--- src/rtl/mem_pkg.sv ---
// Shared definitions for the MEM-stage memory port: load/store size codes
// and the dump sequencer state encoding.
package mem_pkg;

  localparam logic [1:0] WR_SRC_BYTE  = 2'b00;
  localparam logic [1:0] WR_SRC_HALF  = 2'b01;
  localparam logic [1:0] WR_SRC_WORD  = 2'b10;

  localparam logic [2:0] RD_SRC_BYTE  = 3'b000;
  localparam logic [2:0] RD_SRC_HALF  = 3'b001;
  localparam logic [2:0] RD_SRC_WORD  = 3'b010;
  localparam logic [2:0] RD_SRC_BYTEU = 3'b100;
  localparam logic [2:0] RD_SRC_HALFU = 3'b101;

  typedef enum logic [2:0] {
    ST_IDLE      = 3'd0,
    ST_WAIT_PIPE = 3'd1,
    ST_DUMP_RD   = 3'd2,
    ST_DUMP_SEND = 3'd3,
    ST_DONE      = 3'd4
  } dump_state_e;

endpackage

--- src/rtl/mem_dump_seq.sv ---
// Dump sequencer: FSM, word-address counter and the registered debug-side
// outputs. The top level uses o_state/o_cnt to steer the memory port.
module mem_dump_seq
  import mem_pkg::*;
#(
  parameter int IO_BUS_SIZE   = 32,
  parameter int MEM_ADDR_SIZE = 5
) (
  input  logic                     i_clk,
  input  logic                     i_reset,
  input  logic                     i_dump_start,
  input  logic                     i_pipe_req,
  input  logic                     i_dbg_ready,
  input  logic [IO_BUS_SIZE-1:0]   i_mem_rd_data,
  output dump_state_e              o_state,
  output logic [MEM_ADDR_SIZE-1:0] o_cnt,
  output logic [IO_BUS_SIZE-1:0]   o_dbg_data,
  output logic [MEM_ADDR_SIZE-1:0] o_dbg_addr,
  output logic                     o_dbg_valid,
  output logic                     o_dbg_busy,
  output logic                     o_dbg_done
);

  localparam logic [MEM_ADDR_SIZE-1:0] LastAddr = '1;

  dump_state_e              state_q, state_d;
  logic [MEM_ADDR_SIZE-1:0] cnt_q, cnt_d;
  logic [IO_BUS_SIZE-1:0]   data_q;
  logic [MEM_ADDR_SIZE-1:0] addr_q;
  logic                     valid_q, busy_q, done_q;

  always_comb begin
    state_d = state_q;
    cnt_d   = cnt_q;
    case (state_q)
      ST_IDLE:      if (i_dump_start) state_d = ST_WAIT_PIPE;
      ST_WAIT_PIPE: if (!i_pipe_req) state_d = ST_DUMP_RD;
      ST_DUMP_RD:   state_d = ST_DUMP_SEND;
      ST_DUMP_SEND: begin
        // Termination is decided by the last-address compare, never by wrap.
        if (i_dbg_ready) begin
          if (cnt_q == LastAddr) begin
            state_d = ST_DONE;
          end else begin
            cnt_d   = cnt_q + 1'b1;
            state_d = ST_DUMP_RD;
          end
        end
      end
      ST_DONE: begin
        cnt_d   = '0;
        state_d = ST_IDLE;
      end
      default: state_d = ST_IDLE;
    endcase
  end

  // Status outputs are registered from the next state so they line up with it.
  always_ff @(posedge i_clk or posedge i_reset) begin
    if (i_reset) begin
      state_q <= ST_IDLE;
      cnt_q   <= '0;
      data_q  <= '0;
      addr_q  <= '0;
      valid_q <= 1'b0;
      busy_q  <= 1'b0;
      done_q  <= 1'b0;
    end else begin
      state_q <= state_d;
      cnt_q   <= cnt_d;
      valid_q <= (state_d == ST_DUMP_SEND);
      busy_q  <= (state_d != ST_IDLE);
      done_q  <= (state_d == ST_DONE);
      if (state_q == ST_DUMP_RD) begin
        data_q <= i_mem_rd_data;
        addr_q <= cnt_q;
      end
    end
  end

  assign o_state     = state_q;
  assign o_cnt       = cnt_q;
  assign o_dbg_data  = data_q;
  assign o_dbg_addr  = addr_q;
  assign o_dbg_valid = valid_q;
  assign o_dbg_busy  = busy_q;
  assign o_dbg_done  = done_q;

endmodule

--- src/rtl/mem_dump_arbiter.sv ---
// MEM-stage data-memory port arbiter: pipeline pass-through in normal
// operation, sequential full-memory dump to the debug unit on request.
module mem_dump_arbiter
  import mem_pkg::*;
#(
  parameter int IO_BUS_SIZE   = 32,
  parameter int MEM_ADDR_SIZE = 5
) (
  input  logic                     i_clk,
  input  logic                     i_reset,
  input  logic                     i_pipe_req,
  input  logic                     i_pipe_wr_rd,
  input  logic [MEM_ADDR_SIZE-1:0] i_pipe_addr,
  input  logic [IO_BUS_SIZE-1:0]   i_pipe_wr_data,
  input  logic [1:0]               i_pipe_wr_src,
  input  logic [2:0]               i_pipe_rd_src,
  output logic [IO_BUS_SIZE-1:0]   o_pipe_rd_data,
  output logic                     o_pipe_gnt,
  output logic                     o_pipe_stall,
  input  logic                     i_dbg_dump_start,
  output logic [IO_BUS_SIZE-1:0]   o_dbg_data,
  output logic [MEM_ADDR_SIZE-1:0] o_dbg_addr,
  output logic                     o_dbg_valid,
  input  logic                     i_dbg_ready,
  output logic                     o_dbg_busy,
  output logic                     o_dbg_done,
  output logic [MEM_ADDR_SIZE-1:0] o_mem_addr,
  output logic                     o_mem_wr_rd,
  output logic [IO_BUS_SIZE-1:0]   o_mem_wr_data,
  output logic [1:0]               o_mem_wr_src,
  output logic [2:0]               o_mem_rd_src,
  input  logic [IO_BUS_SIZE-1:0]   i_mem_rd_data
);

  dump_state_e              state;
  logic [MEM_ADDR_SIZE-1:0] cnt;
  logic                     busy;
  logic                     passThru;
  logic                     dumping;

  mem_dump_seq #(
    .IO_BUS_SIZE  (IO_BUS_SIZE),
    .MEM_ADDR_SIZE(MEM_ADDR_SIZE)
  ) u_seq (
    .i_clk        (i_clk),
    .i_reset      (i_reset),
    .i_dump_start (i_dbg_dump_start),
    .i_pipe_req   (i_pipe_req),
    .i_dbg_ready  (i_dbg_ready),
    .i_mem_rd_data(i_mem_rd_data),
    .o_state      (state),
    .o_cnt        (cnt),
    .o_dbg_data   (o_dbg_data),
    .o_dbg_addr   (o_dbg_addr),
    .o_dbg_valid  (o_dbg_valid),
    .o_dbg_busy   (busy),
    .o_dbg_done   (o_dbg_done)
  );

  // Reset gates the combinational path so every output reads 0 while it is held.
  assign passThru = !i_reset && ((state == ST_IDLE) || (state == ST_WAIT_PIPE));
  assign dumping  = (state == ST_DUMP_RD) || (state == ST_DUMP_SEND) || (state == ST_DONE);

  always_comb begin
    o_mem_addr     = '0;
    o_mem_wr_rd    = 1'b0;
    o_mem_wr_data  = '0;
    o_mem_wr_src   = '0;
    o_mem_rd_src   = '0;
    o_pipe_gnt     = 1'b0;
    o_pipe_rd_data = '0;
    if (passThru) begin
      o_mem_addr     = i_pipe_addr;
      o_mem_wr_rd    = i_pipe_req & i_pipe_wr_rd;
      o_mem_wr_data  = i_pipe_wr_data;
      o_mem_wr_src   = i_pipe_wr_src;
      o_mem_rd_src   = i_pipe_rd_src;
      o_pipe_gnt     = i_pipe_req;
      o_pipe_rd_data = i_mem_rd_data;
    end else if (dumping) begin
      o_mem_addr   = cnt;
      o_mem_rd_src = RD_SRC_WORD;
    end
  end

  assign o_pipe_stall = busy;
  assign o_dbg_busy   = busy;

endmodule

--- config.mk ---
export PLATFORM = ihp-sg13g2
export DESIGN_NAME = mem_dump_arbiter
export DESIGN_NICKNAME = d
export VERILOG_FILES = /design/src/rtl/mem_pkg.sv /design/src/rtl/mem_dump_seq.sv /design/src/rtl/mem_dump_arbiter.sv
export SDC_FILE = /design/constraint.sdc
export NUM_CORES = 1
export LEC_CHECK = 0
export ABC_CLOCK_PERIOD_IN_PS = 1900
export BUFFER_PORTS_ARGS = -buffer_cell sg13g2_buf_2
export CAP_MARGIN = 25
export CORE_UTILIZATION = 46
export CTS_CLUSTER_SIZE = 8
export DETAILED_ROUTE_END_ITERATION = 7
export PLACE_DENSITY = 0.87
export SYNTH_ARGS = -nofsm -noshare
export SYNTH_HDL_FRONTEND = slang
export SYNTH_SLANG_ARGS = --single-unit
--- constraint.sdc ---
create_clock -name i_clk -period 1.9 [get_ports i_clk]
set_input_delay 0 -clock i_clk [delete_from_list [all_inputs] [get_ports i_clk]]
set_output_delay 0 -clock i_clk [all_outputs]
set_load 0.1 [all_outputs]
==> report_table.html, run 1 <==
<table>
<tr><th>Metric</th><th>Value</th></tr>
<tr><th colspan="2">Yosys</th></tr>
<tr><td>Most area-consuming cells after synthesis</td><td>dfrbpq_1 (52%), mux2_1 (16%), and2_1 (15%), buf_8 (5.8%), nand2_1 (1.8%)</td></tr>
<tr><td>Synth Net Count</td><td>307</td></tr>
<tr><td>Synth warnings</td><td>1</td></tr>
<tr><td>Simple-Gate Fraction of Synth Area</td><td>0.213</td></tr>
<tr><td>Yosys reg bits</td><td>47</td></tr>
<tr><td>Commonest register cell after synthesis</td><td>dfrbpq_1</td></tr>
<tr><td>Xor-xnor portion of the synthesized cell area</td><td>0</td></tr>
<tr><td>Compound-gate portion of the synthesized area</td><td>0.0392</td></tr>
<tr><td>Synth area leader</td><td>dfrbpq_1</td></tr>
<tr><td>Seq/Total Area, Yosys</td><td>0.518</td></tr>
<tr><td>Top-area cell type share of the netlist area</td><td>0.518</td></tr>
<tr><td>Synthesized area per cell</td><td>19.6 um^2</td></tr>
<tr><td>Number of cells produced by synthesis</td><td>227</td></tr>
<tr><td>Dominant combinational cell family by area after synthesis</td><td>simple AND/OR/NAND/NOR gates</td></tr>
<tr><td>Multiplexer area fraction after synthesis</td><td>0.155</td></tr>
<tr><td>Area of the mapped netlist</td><td>4440 um^2</td></tr>
<tr><td>Post-synthesis cell type count</td><td>24</td></tr>
<tr><th colspan="2">Clock network</th></tr>
<tr><td>H-Tree Level Count</td><td>3</td></tr>
<tr><td>Clock latency on the worst-skew pair</td><td>220 ps</td></tr>
<tr><td>Number of sinks handled by clock tree synthesis</td><td>47</td></tr>
<tr><td>Clock tree from TritonCTS</td><td>done</td></tr>
<tr><td>Number of buffers between clock root and the deepest sink</td><td>2</td></tr>
<tr><td>Number of CTS-inserted buffers</td><td>9</td></tr>
<tr><td>Clock Tree Root</td><td>buf_4</td></tr>
<tr><td>Post-CTS clock slew at the launch and capture registers of the worst setup and hold paths</td><td>50 ps</td></tr>
<tr><th colspan="2">Floorplan</th></tr>
<tr><td>Tap Count</td><td>0</td></tr>
<tr><td>Die X-Extent</td><td>133 um</td></tr>
<tr><td>Top-Level Pins</td><td>197</td></tr>
<tr><td>Die Y</td><td>133 um</td></tr>
<tr><td>Placeable core area</td><td>9250 um^2</td></tr>
<tr><td>Initial Util</td><td>0.480</td></tr>
<tr><td>Core Rows</td><td>25</td></tr>
<tr><td>Overall die area</td><td>17800 um^2</td></tr>
<tr><th colspan="2">Timing</th></tr>
<tr><td>Worst Clk Skew</td><td>5.21 ps</td></tr>
<tr><td>Slew at the pin with the worst max-slew slack</td><td>267 ps</td></tr>
<tr><td>Fmax</td><td>0.646 GHz</td></tr>
<tr><td>Unrepaired setup endpoints after global routing</td><td>no</td></tr>
<tr><td>Number of max-fanout violations in the final report</td><td>0</td></tr>
<tr><td>Setup violators final</td><td>0</td></tr>
<tr><td>Final Critical Period</td><td>1550 ps</td></tr>
<tr><td>Final critical-path share of the clock period</td><td>0.815</td></tr>
<tr><td>Final max-slew violation count</td><td>0</td></tr>
<tr><td>Final total negative setup slack</td><td>0 ps</td></tr>
<tr><td>Slew headroom</td><td>0.893</td></tr>
<tr><td>Final-layout worst hold slack</td><td>40.2 ps</td></tr>
<tr><td>Total count of hold-check failures in the final report</td><td>0</td></tr>
<tr><th colspan="2">Worst setup path</th></tr>
<tr><td>Cell-by-cell listing of the critical path</td><td>nor3_2 &gt; buf_1 &gt; buf_1 &gt; buf_1 &gt; and2_1 &gt; and2_1 &gt; buf_2</td></tr>
<tr><td>Reg2reg start</td><td>u_seq.o_state[1]</td></tr>
<tr><td>Crit path launch</td><td>u_seq.o_state[1]</td></tr>
<tr><td>Arrival time reported for the critical path endpoint</td><td>1550 ps</td></tr>
<tr><td>Reg2reg setup slack</td><td>590 ps</td></tr>
<tr><td>Crit path largest cell delay</td><td>260 ps</td></tr>
<tr><td>Critical path required time</td><td>1900 ps</td></tr>
<tr><td>WS Path Type</td><td>reg2out</td></tr>
<tr><td>Maximum fanout along the worst path</td><td>7</td></tr>
<tr><td>Slowest library cell on the worst path</td><td>dfrbpq_1</td></tr>
<tr><td>Kind of end point of the critical path</td><td>output port</td></tr>
<tr><td>Cell mode on critical path</td><td>buf_1</td></tr>
<tr><td>Crit path launch type</td><td>flop</td></tr>
<tr><th colspan="2">Power</th></tr>
<tr><td>Sequential cell fraction of total power</td><td>0.338</td></tr>
<tr><td>Total Power Consumption</td><td>0.00650 W</td></tr>
<tr><td>Power dissipated by switching net loads</td><td>0.00337 W</td></tr>
<tr><td>Proportion of power drawn by combinational gates</td><td>0.603</td></tr>
<tr><td>Cell Int Power</td><td>0.00313 W</td></tr>
<tr><td>Switching power as a share of total power</td><td>0.519</td></tr>
<tr><td>Total leakage power</td><td>212 nW</td></tr>
<tr><td>Part of the total power dissipated in the clock network</td><td>0.059</td></tr>
<tr><td>Peak VDD IR</td><td>13.9 mV</td></tr>
<tr><td>PwrDens</td><td>956 nW/um^2</td></tr>
<tr><th colspan="2">Final layout</th></tr>
<tr><td>Antenna Cells</td><td>0</td></tr>
<tr><td>Synth-to-Final Area Change</td><td>53.2%</td></tr>
<tr><td>Fraction of layout instances using a drive strength above 1</td><td>0.444</td></tr>
<tr><td>Number of filler cells placed in the layout</td><td>414</td></tr>
<tr><td>Commonest non-fill, non-tap cell in the layout</td><td>buf_2</td></tr>
<tr><td>Multi-input gate area in the final layout</td><td>1810 um^2</td></tr>
<tr><td>Top library cells by usage in the layout, fill and taps aside</td><td>buf_2 (198), and2_1 (74), dfrbpq_1 (47)</td></tr>
<tr><td>Combined flip-flop and latch cell area</td><td>2300 um^2</td></tr>
<tr><td>Final layout net count</td><td>559</td></tr>
<tr><th colspan="2">Place</th></tr>
<tr><td>Weighted congestion reported at the end of routability-driven placement</td><td>0.588</td></tr>
<tr><td>Detail Placement HPWL</td><td>10700 um</td></tr>
<tr><td>Port-buffer cells</td><td>196</td></tr>
<tr><th colspan="2">Detailed routing</th></tr>
<tr><td>Drt first-iter violations</td><td>174</td></tr>
<tr><td>Remaining antenna violation count after routing</td><td>0</td></tr>
<tr><td>Total detailed-routing wirelength</td><td>13700 um</td></tr>
<tr><td>Metal4 wirelength from detailed routing</td><td>303 um</td></tr>
<tr><td>Routed wl Metal3</td><td>5090 um</td></tr>
<tr><td>First-pass iteration count of the detailed router</td><td>4</td></tr>
<tr><td>Metal2 layer wirelength in the final routing</td><td>8260 um</td></tr>
<tr><td>Routed wire per std cell</td><td>28.6 um</td></tr>
<tr><td>Routed vias</td><td>2539</td></tr>
<tr><td>Remaining DRCs</td><td>0</td></tr>
<tr><td>Via count normalized by instance count</td><td>5.31</td></tr>
<tr><th colspan="2">Global route</th></tr>
<tr><td>Antenna violations before repair</td><td>0</td></tr>
<tr><td>Number of global-route vias before repair</td><td>2592</td></tr>
<tr><td>Largest net degree at the start of global routing</td><td>9</td></tr>
<tr><td>First-pass GRT wire length</td><td>19900 um</td></tr>
<tr><td>Aggregate global routing overflow</td><td>0</td></tr>
<tr><td>Gr usage total</td><td>0.103</td></tr>
<tr><th colspan="2">Run</th></tr>
<tr><td>Max-Cap Viols</td><td>0</td></tr>
<tr><th colspan="2">Status</th></tr>
<tr><td>Status</td><td>finished, final reports clean</td></tr>
<tr><th colspan="2">Min path</th></tr>
<tr><td>Hold Crit Start</td><td>i_pipe_req</td></tr>
<tr><td>Worst min-delay path class</td><td>in2reg</td></tr>
</table>
==> state kept, by name (all words and copies together), names as in the netlist <==
signal,count
u_seq.o_state,2
u_seq.o_dbg_data,32
u_seq.o_dbg_addr,5
u_seq.o_dbg_valid,1
u_seq.o_cnt,5
u_seq.o_dbg_done,1
u_seq.o_dbg_busy,1
==> through the flow <==
stage          instance area, um^2  setup slack [ps]  utilization  std cells
2_1_floorplan                 4440               289            -        227
3_3_place_gp                  6130               684        0.662        435
3_5_place_dp                  6130               584        0.662        435
4_1_cts                       6800               333        0.735        478
5_1_grt                       6800               196        0.735        478
6_report                      6800               352        0.735        478
==> area by class of cell <==
class                   count  area share
clock inverters             1    0.000800
clock buffers               9      0.0192
repair buffers            255       0.370
flip-flops and latches     47       0.338
inverters                   7     0.00560
multi-input cells         159       0.266
==> worst max-delay path, delay by kind of cell, from the launching register on <==
kind / cells / cell delay (ps)
and+or+nand+nor: 3 / 420
buffers and inverters: 4 / 650
DFF: 1 / 260
==> cell usage after synthesis (2+ instances only) <==
| library cell | instances |
|---|---|
| dfrbpq_1 | 47 |
| nand2_1 | 11 |
| nor2_1 | 2 |
| nand3_1 | 3 |
| nand4_1 | 2 |
| nor4_1 | 2 |
| nor2_2 | 2 |
| buf_8 | 11 |
| and2_1 | 74 |
| o21ai_1 | 7 |
| nor3_1 | 3 |
| a221oi_1 | 3 |
| a21oi_1 | 6 |
| mux2_1 | 38 |
| inv_1 | 7 |
==> power by group through the flow <==
stage	sequential [W]	clock [W]	combinational, W
floorplan	0.00356	0	0.00185
finish	0.00220	0.000382	0.00392
global route	0.00224	0.000423	0.00406
CTS	0.00219	0.000391	0.00393
detailed placement	0.00221	0	0.00388
global placement	0.00219	0	0.00384
==> routing by layer <==
metal	GRT usage	vias up	share of wire
Metal3	0.136	64	0.37
Metal4	0	2	0.022
Metal5	0	-	0.00015
Metal1	-	1291	-
Metal2	0.296	1182	0.60
==> path summary, 6_finish.rpt <==
kind	cells past startpoint	to
worst max-delay path	7	o_mem_wr_rd
worst min-delay path	4	u_seq.o_state[1]
max in group asynchronous	4	u_seq.o_dbg_data[7]
worst max register to register	5	u_seq.o_dbg_data[21]
worst min register to register	1	u_seq.o_dbg_data[2]
min in group asynchronous	2	u_seq.o_dbg_data[16]
==> cell families after synthesis <==
family,after synthesis
AO/OA/AOI/OAI,17
buffers and inverters,21
AND/OR/NAND/NOR,104
multiplexers,38
flip-flops,47
==> timing repair <==
item	4_1_cts	5_1_grt
hold buffers	33	0
hold endpoints to repair	33	0
setup buffers	0	0
setup endpoints to repair	0	0
resized for setup	0	0
Note: power is estimated with default switching activity, not from simulation.
==> run 2, diff against run 1 <==
Settings changed: ABC_AREA from default to 1, ABC_CLOCK_PERIOD_IN_PS 1900 to 1290, CORE_UTILIZATION 46 to 39, PLACE_DENSITY 0.87 to 0.79.
Clock period 1.9 ns to 1.29 ns, I/O delays scaled along.
==> run 2 against run 1 <==
Against the previous run: the flow now finishes with violations (setup timing); worst setup slack worse by 360 ps; clock-buffer cell count is 6 higher; sequential share of layout area decreased by 9.8 points; final cell count increased by 22%; sequential power rose by 45%; core utilization grew 16 points; power grew 58%; first-iteration DRC count rose by 140%; register-to-register slack got worse by 540 ps; critical endpoint is now o_mem_wr_data[6]; largest power group unchanged.
==> report_table.html, run 2 <==
<table>
<tr><th>Metric</th><th>Value</th></tr>
<tr><th colspan="2">Status</th></tr>
<tr><td>Status</td><td>finished, violations left</td></tr>
<tr><td>Violations in the final reports</td><td>setup timing</td></tr>
<tr><th colspan="2">Min path</th></tr>
<tr><td>Worst min-delay path class</td><td>in2reg</td></tr>
<tr><td>Hold Crit Start</td><td>i_mem_rd_data[13]</td></tr>
<tr><td>Number of cells on the worst hold path</td><td>3 (-1)</td></tr>
<tr><td>Destination of the worst hold path</td><td>u_seq.o_dbg_data[13]</td></tr>
<tr><th colspan="2">Floorplan</th></tr>
<tr><td>Die X-Extent</td><td>141 um (+6.0%)</td></tr>
<tr><td>Initial Util</td><td>0.408 (-0.0719)</td></tr>
<tr><td>Core Rows</td><td>27 (+8.0%)</td></tr>
<tr><td>Placeable core area</td><td>10800 um^2 (+16%)</td></tr>
<tr><td>Die Y</td><td>141 um (+6.0%)</td></tr>
<tr><td>Overall die area</td><td>19900 um^2 (+12%)</td></tr>
<tr><td>Top-Level Pins</td><td>197 (unchanged)</td></tr>
<tr><td>Tap Count</td><td>0 (unchanged)</td></tr>
<tr><th colspan="2">Clock network</th></tr>
<tr><td>Clock tree from TritonCTS</td><td>done</td></tr>
<tr><td>Number of sinks handled by clock tree synthesis</td><td>47 (unchanged)</td></tr>
<tr><td>Post-CTS clock slew at the launch and capture registers of the worst setup and hold paths</td><td>50 ps (about the same)</td></tr>
<tr><td>Number of buffers between clock root and the deepest sink</td><td>2 (unchanged)</td></tr>
<tr><td>Clock Tree Root</td><td>buf_4</td></tr>
<tr><td>Number of CTS-inserted buffers</td><td>9 (unchanged)</td></tr>
<tr><td>Clock latency on the worst-skew pair</td><td>240 ps (+20 ps)</td></tr>
<tr><td>H-Tree Level Count</td><td>3 (unchanged)</td></tr>
<tr><th colspan="2">Detailed routing</th></tr>
<tr><td>Routed wire per std cell</td><td>35.3 um (+24%)</td></tr>
<tr><td>Via count normalized by instance count</td><td>5.91 (+11%)</td></tr>
<tr><td>Remaining DRCs</td><td>0 (unchanged)</td></tr>
<tr><td>Total detailed-routing wirelength</td><td>20600 um (+51%)</td></tr>
<tr><td>First-pass iteration count of the detailed router</td><td>4 (unchanged)</td></tr>
<tr><td>Routed vias</td><td>3454 (+36%)</td></tr>
<tr><td>Drt first-iter violations</td><td>415 (+140%)</td></tr>
<tr><td>Remaining antenna violation count after routing</td><td>0 (unchanged)</td></tr>
<tr><th colspan="2">Timing</th></tr>
<tr><td>Fmax</td><td>0.771 GHz</td></tr>
<tr><td>Final-layout worst hold slack</td><td>20.8 ps (-19.4 ps)</td></tr>
<tr><td>Worst Clk Skew</td><td>16.2 ps (+11.0 ps)</td></tr>
<tr><td>Setup violators final</td><td>1 (+1)</td></tr>
<tr><td>Unrepaired setup endpoints after global routing</td><td>yes</td></tr>
<tr><td>Final critical-path share of the clock period</td><td>1.01</td></tr>
<tr><td>Slew at the pin with the worst max-slew slack</td><td>261 ps (-5.91 ps)</td></tr>
<tr><td>Number of max-fanout violations in the final report</td><td>0 (unchanged)</td></tr>
<tr><td>Final Critical Period</td><td>1300 ps</td></tr>
<tr><td>Final worst slack</td><td>-6.58 ps (-358 ps)</td></tr>
<tr><td>Total count of hold-check failures in the final report</td><td>0 (unchanged)</td></tr>
<tr><td>Slew headroom</td><td>0.896 (+0.00236)</td></tr>
<tr><td>Final max-slew violation count</td><td>0 (unchanged)</td></tr>
<tr><th colspan="2">Power</th></tr>
<tr><td>Peak VDD IR</td><td>11.0 mV (-21%)</td></tr>
<tr><td>PwrDens</td><td>1070 nW/um^2 (+12%)</td></tr>
<tr><td>Total leakage power</td><td>240 nW (+13%)</td></tr>
<tr><td>Total Power Consumption</td><td>0.0102 W (+58%)</td></tr>
<tr><th colspan="2">Place</th></tr>
<tr><td>Weighted congestion reported at the end of routability-driven placement</td><td>0.621 (+5.6%)</td></tr>
<tr><td>Placed instance area</td><td>8710 um^2 (+42%)</td></tr>
<tr><td>Port-buffer cells</td><td>196 (unchanged)</td></tr>
<tr><td>Detail Placement HPWL</td><td>14100 um (+31%)</td></tr>
<tr><th colspan="2">Worst setup path</th></tr>
<tr><td>Critical R2R Capture</td><td>u_seq.o_dbg_data[0]</td></tr>
<tr><td>Reg2reg start</td><td>u_seq.o_dbg_done</td></tr>
<tr><td>Slowest library cell on the worst path</td><td>dlygate4sd3_1</td></tr>
<tr><td>Cell-by-cell listing of the critical path</td><td>dlygate4sd3_1 &gt; buf_2 &gt; inv_4 &gt; nand2_2 &gt; buf_8 &gt; buf_1 &gt; buf_1 &gt; nor2b_1 &gt; buf_4</td></tr>
<tr><td>Crit path launch type</td><td>primary input</td></tr>
<tr><td>Kind of end point of the critical path</td><td>output port</td></tr>
<tr><td>Maximum fanout along the worst path</td><td>8 (+1)</td></tr>
<tr><td>Crit path largest cell delay</td><td>380 ps (+120 ps)</td></tr>
<tr><td>Critical path required time</td><td>1290 ps (-610 ps)</td></tr>
<tr><td>Reg2reg setup slack</td><td>50 ps (-540 ps)</td></tr>
<tr><td>WS Path Type</td><td>in2out</td></tr>
<tr><td>Cell mode on critical path</td><td>buf_1</td></tr>
<tr><td>Arrival time reported for the critical path endpoint</td><td>1300 ps (-250 ps)</td></tr>
<tr><td>Number of cells on the worst reg-to-reg path</td><td>7 (+2)</td></tr>
<tr><th colspan="2">Yosys</th></tr>
<tr><td>Commonest cells in the synthesized netlist</td><td>nand2_1 (57), dfrbpq_1 (47), inv_1 (45), o21ai_1 (45), nor2_1 (43)</td></tr>
<tr><td>Most frequent cell after synthesis</td><td>nand2_1</td></tr>
<tr><td>Post-synthesis cell type count</td><td>18 (-25%)</td></tr>
<tr><td>Seq/Total Area, Yosys</td><td>0.524 (+0.00513)</td></tr>
<tr><td>Commonest register cell after synthesis</td><td>dfrbpq_1</td></tr>
<tr><td>Most area-consuming cells after synthesis</td><td>dfrbpq_1 (52%), nand2_1 (9.4%), o21ai_1 (9.3%), nor2b_1 (7.4%), nor2_1 (7.1%)</td></tr>
<tr><td>Number of cells produced by synthesis</td><td>316 (+39%)</td></tr>
<tr><td>Top-area cell type share of the netlist area</td><td>0.524 (+0.00513)</td></tr>
<tr><td>Area of the mapped netlist</td><td>4400 um^2 (-0.98%)</td></tr>
<tr><td>Synth area leader</td><td>dfrbpq_1</td></tr>
<tr><td>Yosys reg bits</td><td>47 (unchanged)</td></tr>
<tr><td>Synth Net Count</td><td>396 (+29%)</td></tr>
<tr><td>Synth warnings</td><td>1 (unchanged)</td></tr>
<tr><td>Synthesized area per cell</td><td>13.9 um^2 (-29%)</td></tr>
<tr><th colspan="2">Final layout</th></tr>
<tr><td>Multi-input gate area in the final layout</td><td>1870 um^2 (+3.0%)</td></tr>
<tr><td>Combined flip-flop and latch cell area</td><td>2310 um^2 (+0.16%)</td></tr>
<tr><td>Commonest non-fill, non-tap cell in the layout</td><td>buf_2</td></tr>
<tr><td>Number of flip-flops under the largest register name</td><td>32 (unchanged)</td></tr>
<tr><td>Fraction of layout instances using a drive strength above 1</td><td>0.476 (+0.0325)</td></tr>
<tr><td>Post-route cell area</td><td>9610 um^2 (+41%)</td></tr>
<tr><td>Final layout net count</td><td>659 (+18%)</td></tr>
<tr><td>Antenna Cells</td><td>0 (unchanged)</td></tr>
<tr><td>Number of filler cells placed in the layout</td><td>250 (-40%)</td></tr>
<tr><td>Synth-to-Final Area Change</td><td>118%</td></tr>
<tr><td>Top library cells by usage in the layout, fill and taps aside</td><td>buf_2 (133), buf_16 (61), nand2_1 (55)</td></tr>
<tr><th colspan="2">Global route</th></tr>
<tr><td>Aggregate global routing overflow</td><td>0 (unchanged)</td></tr>
<tr><td>Antenna violations before repair</td><td>0 (unchanged)</td></tr>
<tr><td>Gr usage total</td><td>0.136 (+0.0336)</td></tr>
<tr><td>Number of global-route vias before repair</td><td>3373 (+30%)</td></tr>
<tr><td>Largest net degree at the start of global routing</td><td>9 (unchanged)</td></tr>
<tr><td>First-pass GRT wire length</td><td>28700 um (+44%)</td></tr>
<tr><th colspan="2">Run</th></tr>
<tr><td>Max-Cap Viols</td><td>0 (unchanged)</td></tr>
</table>
-- run 2: cell types whose count changed after synthesis, moves of 14 or more --
cell     before  now
and2_1       74    1
nand2_1      11   57
nor2_1        2   43
inv_1         7   45
o21ai_1       7   45
mux2_1       38    1
nor2b_1       1   36
buf_1         1   15
-- run 2: where the power goes --
group	internal [W]	switching (W)
registers	0.00289	0.000298
clock network	0.000312	0.000366
logic	0.00185	0.00452
total	0.00505	0.00519
-- run 2: worst max-delay path by stage --
stage                startpoint                    to  slack [ps]  depth (start not counted)
6_report                i_reset      o_mem_wr_data[6]          -7                          9
5_1_grt        u_seq.o_dbg_done      o_mem_wr_data[6]         -90                          7
4_1_cts        u_seq.o_state[1]     o_mem_wr_data[25]          40                          7
3_5_place_dp   u_seq.o_state[1]  u_seq.o_dbg_data[10]         120                          6
3_3_place_gp   u_seq.o_dbg_done   u_seq.o_dbg_data[0]         230                          7
2_1_floorplan  u_seq.o_dbg_done         o_mem_addr[0]        -150                          5
-- run 2: critical path: cells and delay by family --
kind / cells / cell delay (ps)
AND/OR/NAND/NOR: 2 / 220
buffers and inverters: 7 / 1080
-- run 2: through the flow --
stage	util	setup slack, ps	TNS [ps]	cells
floorplan	-	-151	-4660	316
global placement	0.809	228	0	533
detailed placement	0.809	122	0	533
CTS	0.875	38.7	0	583
global route	0.892	-92.2	-320	584
finish	0.892	-6.58	-6.58	584
-- run 2: metal layers --
| layer | track usage | vias up | routed length [um] |
|---|---|---|---|
| Metal2 | 0.352 | 1670 | 10200 |
| Metal4 | 0.0267 | 2 | 1890 |
| Metal1 | - | 1532 | - |
| Metal5 | 0 | - | 12 |
| Metal3 | 0.190 | 250 | 8530 |
-- run 2: final cells by class --
type                       count  share of cell area
clock inverter                 1            0.000566
clock buffer                  15              0.0181
timing repair buffer         269               0.518
sequential                    47               0.240
inverter                      49              0.0291
multi-input combinational    203               0.194
-- run 2: kinds of logic after synthesis --
group / Yosys count / share of synthesized area
AO/OA/AOI/OAI: 47 / 0.0969
flip-flops: 47 / 0.524
AND/OR/NAND/NOR: 154 / 0.280
multiplexers: 2 / 0.00866
buffers and inverters: 66 / 0.0912
-- run 2: timing repair --
action,in CTS,in global routing
endpoints found under the setup margin,26,55
hold buffers,32,0
hold endpoints to repair,33,0
resized for setup,1,34
pin swaps,2,2
setup buffers,2,1
==> run 3, diff against run 2 <==
Settings changed: REMOVE_ABC_BUFFERS from default to 1, SETUP_SLACK_MARGIN from default to 0.3.
==> run 3 against run 2 <==
Against the previous run: the run now fails in global routing; area after synthesis is the same; synthesized cell count unchanged.
==> report_table.html, run 3 <==
<table>
<tr><th>Metric</th><th>Value</th></tr>
<tr><th colspan="2">Status</th></tr>
<tr><td>Step where the flow halted</td><td>global routing</td></tr>
<tr><td>Stop err</td><td>[ERROR DPL-0038] Utilization greater than 100%, impossible to legalize</td></tr>
<tr><td>Status</td><td>stopped before the end</td></tr>
<tr><th colspan="2">Floorplan</th></tr>
<tr><td>Core Rows</td><td>27 (unchanged)</td></tr>
<tr><td>Die Y</td><td>141 um (unchanged)</td></tr>
<tr><td>Top-Level Pins</td><td>197 (unchanged)</td></tr>
<tr><td>Initial Util</td><td>0.408 (unchanged)</td></tr>
<tr><td>Die X-Extent</td><td>141 um (unchanged)</td></tr>
<tr><th colspan="2">Yosys</th></tr>
<tr><td>Commonest register cell after synthesis</td><td>dfrbpq_1</td></tr>
<tr><td>Synth warnings</td><td>1 (unchanged)</td></tr>
<tr><td>Area of the mapped netlist</td><td>4400 um^2 (unchanged)</td></tr>
<tr><td>Yosys reg bits</td><td>47 (unchanged)</td></tr>
<tr><td>Top-area cell type share of the netlist area</td><td>0.524 (unchanged)</td></tr>
<tr><td>Synthesized area per cell</td><td>13.9 um^2 (unchanged)</td></tr>
<tr><td>Synth area leader</td><td>dfrbpq_1</td></tr>
<tr><td>Most area-consuming cells after synthesis</td><td>dfrbpq_1 (52%), nand2_1 (9.4%), o21ai_1 (9.3%), nor2b_1 (7.4%), nor2_1 (7.1%)</td></tr>
<tr><td>Most frequent cell after synthesis</td><td>nand2_1</td></tr>
<tr><td>Seq/Total Area, Yosys</td><td>0.524 (unchanged)</td></tr>
<tr><td>Post-synthesis cell type count</td><td>18 (unchanged)</td></tr>
<tr><td>Number of cells produced by synthesis</td><td>316 (unchanged)</td></tr>
<tr><td>Commonest cells in the synthesized netlist</td><td>nand2_1 (57), dfrbpq_1 (47), inv_1 (45), o21ai_1 (45), nor2_1 (43)</td></tr>
<tr><th colspan="2">Place</th></tr>
<tr><td>Port-buffer cells</td><td>196 (unchanged)</td></tr>
<tr><td>Detail Placement HPWL</td><td>15200 um (+7.8%)</td></tr>
<tr><td>DP Cell Count</td><td>530 (-0.56%)</td></tr>
<tr><td>Weighted congestion reported at the end of routability-driven placement</td><td>0.519 (-16%)</td></tr>
<tr><td>Worst Setup Slack post-DPL</td><td>54.0 ps (-68.5 ps)</td></tr>
<tr><td>Placed instance area</td><td>9060 um^2 (+4.0%)</td></tr>
<tr><th colspan="2">Clock network</th></tr>
<tr><td>Number of sinks handled by clock tree synthesis</td><td>47 (unchanged)</td></tr>
<tr><td>H-Tree Level Count</td><td>3 (unchanged)</td></tr>
<tr><td>Clock Tree Root</td><td>buf_4</td></tr>
<tr><td>Number of CTS-inserted buffers</td><td>9 (unchanged)</td></tr>
<tr><td>Number of buffers between clock root and the deepest sink</td><td>2 (unchanged)</td></tr>
<tr><th colspan="2">Timing</th></tr>
<tr><td>Kind of pin the worst path terminates on</td><td>output port</td></tr>
<tr><td>Final worst endpoint reported by repair_timing after global routing</td><td>o_mem_addr[2]</td></tr>
<tr><th colspan="2">Global route</th></tr>
<tr><td>Largest net degree at the start of global routing</td><td>9</td></tr>
</table>
run 3: cell counts after synthesis:
No cell type changed its count.
run 3: logic make-up after synthesis:
| kind of cell | count (synthesis) | synth area share |
|---|---|---|
| and+or+nand+nor | 154 | 0.280 |
| buffers and inverters | 66 | 0.0912 |
| AOI/OAI and AO/OA | 47 | 0.0969 |
| muxes | 2 | 0.00866 |
| DFF | 47 | 0.524 |
run 3: repair_timing:
item | CTS
setup buffers | 7
hold buffers | 32
gates resized for setup | 100
endpoints found under the setup margin | 114
pin swaps | 8
endpoints found under the hold margin | 32
run 3: per-stage QoR:
stage,hold slack (ps),util,TNS [ps]
floorplan,125,-,-161690
global placement,191,0.841,0
detailed placement,195,0.841,0
CTS,30.7,0.943,0
==> run 4, diff against run 3 <==
Settings changed: ABC_CLOCK_PERIOD_IN_PS 1290 to 1680, CORE_UTILIZATION 39 to 40, CTS_CLUSTER_SIZE 8 to default, PLACE_DENSITY 0.79 to default, PLACE_DENSITY_LB_ADDON from default to 0.15, SETUP_SLACK_MARGIN 0.3 to default.
Clock period 1.29 ns to 1.68 ns, I/O delays scaled along.
==> run 4 against run 3 <==
Against the previous run: the run now ends clean.
==> report_table.html, run 4 (synthesis results as in run 2) <==
<table>
<tr><th>Metric</th><th>Value</th></tr>
<tr><th colspan="2">Global route</th></tr>
<tr><td>Antenna violations before repair</td><td>0</td></tr>
<tr><td>Largest net degree at the start of global routing</td><td>9</td></tr>
<tr><td>Number of global-route vias before repair</td><td>3158</td></tr>
<tr><td>Gr usage total</td><td>0.127</td></tr>
<tr><td>Aggregate global routing overflow</td><td>0</td></tr>
<tr><td>First-pass GRT wire length</td><td>26600 um</td></tr>
<tr><th colspan="2">Place</th></tr>
<tr><td>DP Cell Count</td><td>526 (-0.75%)</td></tr>
<tr><td>Detail Placement HPWL</td><td>13800 um (-8.8%)</td></tr>
<tr><td>Placed instance area</td><td>8880 um^2 (-2.0%)</td></tr>
<tr><td>Port-buffer cells</td><td>196 (unchanged)</td></tr>
<tr><td>Weighted congestion reported at the end of routability-driven placement</td><td>0.516 (-0.54%)</td></tr>
<tr><th colspan="2">Min path</th></tr>
<tr><td>Number of cells on the worst hold path</td><td>3</td></tr>
<tr><td>Worst min-delay path class</td><td>in2reg</td></tr>
<tr><th colspan="2">Detailed routing</th></tr>
<tr><td>Metal2 layer wirelength in the final routing</td><td>10900 um</td></tr>
<tr><td>Routed wire per std cell</td><td>32.6 um</td></tr>
<tr><td>Routed wl Metal3</td><td>6870 um</td></tr>
<tr><td>Remaining DRCs</td><td>0</td></tr>
<tr><td>First-pass iteration count of the detailed router</td><td>4</td></tr>
<tr><td>Drt first-iter violations</td><td>291</td></tr>
<tr><td>Total detailed-routing wirelength</td><td>18600 um</td></tr>
<tr><td>Remaining antenna violation count after routing</td><td>0</td></tr>
<tr><td>Routed vias</td><td>3198</td></tr>
<tr><td>Metal4 wirelength from detailed routing</td><td>770 um</td></tr>
<tr><td>Via count normalized by instance count</td><td>5.62</td></tr>
<tr><th colspan="2">Worst setup path</th></tr>
<tr><td>Critical path required time</td><td>1680 ps</td></tr>
<tr><td>Cell mode on critical path</td><td>buf_1</td></tr>
<tr><td>Slowest library cell on the worst path</td><td>nor2b_1</td></tr>
<tr><td>Arrival time reported for the critical path endpoint</td><td>1480 ps</td></tr>
<tr><td>Maximum fanout along the worst path</td><td>8</td></tr>
<tr><td>Kind of end point of the critical path</td><td>output port</td></tr>
<tr><td>Cell-by-cell listing of the critical path</td><td>nor2_2 &gt; nand2_2 &gt; buf_1 &gt; buf_1 &gt; nor2b_1 &gt; buf_16</td></tr>
<tr><td>WS Path Type</td><td>reg2out</td></tr>
<tr><td>Number of cells on the worst reg-to-reg path</td><td>7</td></tr>
<tr><td>Crit path largest cell delay</td><td>220 ps</td></tr>
<tr><td>Worst path depth</td><td>6</td></tr>
<tr><td>Critical path's top delay family</td><td>simple AND/OR/NAND/NOR gates</td></tr>
<tr><td>Crit path launch type</td><td>flop</td></tr>
<tr><td>Number of buffers and inverters on the critical path</td><td>3</td></tr>
<tr><th colspan="2">Final layout</th></tr>
<tr><td>Fraction of layout instances using a drive strength above 1</td><td>0.381</td></tr>
<tr><td>Number of flip-flops under the largest register name</td><td>32</td></tr>
<tr><td>Number of filler cells placed in the layout</td><td>270</td></tr>
<tr><td>Post-route cell area</td><td>9560 um^2</td></tr>
<tr><td>Top library cells by usage in the layout, fill and taps aside</td><td>buf_2 (124), buf_16 (71), nand2_1 (56)</td></tr>
<tr><td>Combined flip-flop and latch cell area</td><td>2300 um^2</td></tr>
<tr><td>Final layout net count</td><td>650</td></tr>
<tr><td>Antenna Cells</td><td>0</td></tr>
<tr><td>Final non-filler cell total</td><td>569</td></tr>
<tr><td>Commonest non-fill, non-tap cell in the layout</td><td>buf_2</td></tr>
<tr><td>Multi-input gate area in the final layout</td><td>1700 um^2</td></tr>
<tr><td>Synth-to-Final Area Change</td><td>117%</td></tr>
<tr><th colspan="2">Power</th></tr>
<tr><td>Peak VDD IR</td><td>8.41 mV</td></tr>
<tr><td>Total Power Consumption</td><td>0.00765 W</td></tr>
<tr><td>Total leakage power</td><td>233 nW</td></tr>
<tr><td>PwrDens</td><td>800 nW/um^2</td></tr>
<tr><th colspan="2">Clock network</th></tr>
<tr><td>Post CTS Setup Buffer Count</td><td>0 (-7)</td></tr>
<tr><td>Number of sinks handled by clock tree synthesis</td><td>47 (unchanged)</td></tr>
<tr><td>Post-CTS clock slew at the launch and capture registers of the worst setup and hold paths</td><td>40 ps</td></tr>
<tr><td>H-Tree Level Count</td><td>3 (unchanged)</td></tr>
<tr><td>Clock Tree Root</td><td>buf_4</td></tr>
<tr><td>Number of CTS-inserted buffers</td><td>9 (unchanged)</td></tr>
<tr><td>Clock tree from TritonCTS</td><td>done</td></tr>
<tr><td>Clock latency on the worst-skew pair</td><td>230 ps</td></tr>
<tr><td>Number of buffers between clock root and the deepest sink</td><td>2 (unchanged)</td></tr>
<tr><th colspan="2">Timing</th></tr>
<tr><td>Fmax</td><td>0.675 GHz</td></tr>
<tr><td>Final total negative setup slack</td><td>0 ps</td></tr>
<tr><td>Final Critical Period</td><td>1480 ps</td></tr>
<tr><td>Final max-slew violation count</td><td>0</td></tr>
<tr><td>Setup violators final</td><td>0</td></tr>
<tr><td>Final critical-path share of the clock period</td><td>0.882</td></tr>
<tr><td>Total count of hold-check failures in the final report</td><td>0</td></tr>
<tr><td>Unrepaired setup endpoints after global routing</td><td>no</td></tr>
<tr><td>Worst Clk Skew</td><td>4.08 ps</td></tr>
<tr><td>Number of max-fanout violations in the final report</td><td>0</td></tr>
<tr><td>Slew headroom</td><td>0.886</td></tr>
<tr><td>Slew at the pin with the worst max-slew slack</td><td>285 ps</td></tr>
<tr><th colspan="2">Floorplan</th></tr>
<tr><td>Top-Level Pins</td><td>197 (unchanged)</td></tr>
<tr><td>Die X-Extent</td><td>140 um (-0.95%)</td></tr>
<tr><td>Tap Count</td><td>0</td></tr>
<tr><td>Overall die area</td><td>19600 um^2</td></tr>
<tr><td>Placeable core area</td><td>10600 um^2</td></tr>
<tr><td>Core Rows</td><td>27 (unchanged)</td></tr>
<tr><td>Initial Util</td><td>0.414 (+0.00564)</td></tr>
<tr><td>Die Y</td><td>140 um (-0.95%)</td></tr>
<tr><th colspan="2">Run</th></tr>
<tr><td>Max-Cap Viols</td><td>0</td></tr>
<tr><th colspan="2">Status</th></tr>
<tr><td>Status</td><td>finished, final reports clean</td></tr>
</table>
[run 4: report_power, final]
| group | internal, W | total (W) | switching, W |
|---|---|---|---|
| combinational | 0.00140 | 0.00476 | 0.00336 |
| clock | 0.000199 | 0.000446 | 0.000247 |
| sequential | 0.00222 | 0.00244 | 0.000221 |
[run 4: metal layers]
layer,GRT usage,up-vias,part of all wire
Metal1,-,1504,-
Metal2,0.365,1561,0.59
Metal3,0.164,125,0.37
Metal4,0.00596,8,0.041
Metal5,0,-,0.0013
[run 4: worst register-to-register path, delay by kind of cell, from the launching register on]
kind                   cells  stage delay, ps
buffers and inverters      4             490
AOI/OAI and AO/OA          1             140
and+or+nand+nor            2             240
DFF                        1             210
[run 4: worst paths after layout]
path / end / start / slack [ps]
max: o_mem_wr_data[21] / u_seq.o_dbg_done / 200
min: u_seq.o_state[0] / i_pipe_req / 70
max reg2reg: u_seq.o_dbg_data[17] / u_seq.o_dbg_done / 460
min reg2reg: u_seq.o_dbg_data[29] / u_seq.o_dbg_data[29] / 290
max in group asynchronous: u_seq.o_cnt[1] / i_reset / 790
min in group asynchronous: u_seq.o_dbg_data[18] / i_reset / 100
[run 4: repair_timing]
action,in CTS,in global routing
resized for setup,0,1
setup endpoints to repair,0,11
hold buffers,33,0
hold endpoints to repair,33,0
[run 4: metrics by stage]
| step | utilization | hold slack (ps) | setup slack (ps) |
|---|---|---|---|
| after floorplan | - | 125 | -2000 |
| after global placement | 0.835 | 192 | 509 |
| after detailed placement | 0.835 | 193 | 367 |
| after CTS | 0.899 | 39.1 | 105 |
| after global routing | 0.899 | 66.5 | 61.0 |
| final | 0.899 | 74.6 | 199 |
[run 4: layout make-up]
class,count,area share
multi-input combinational,203,0.178
clock buffer,9,0.0137
sequential,47,0.241
inverter,49,0.0287
timing repair buffer,260,0.539
clock inverter,1,0.000569
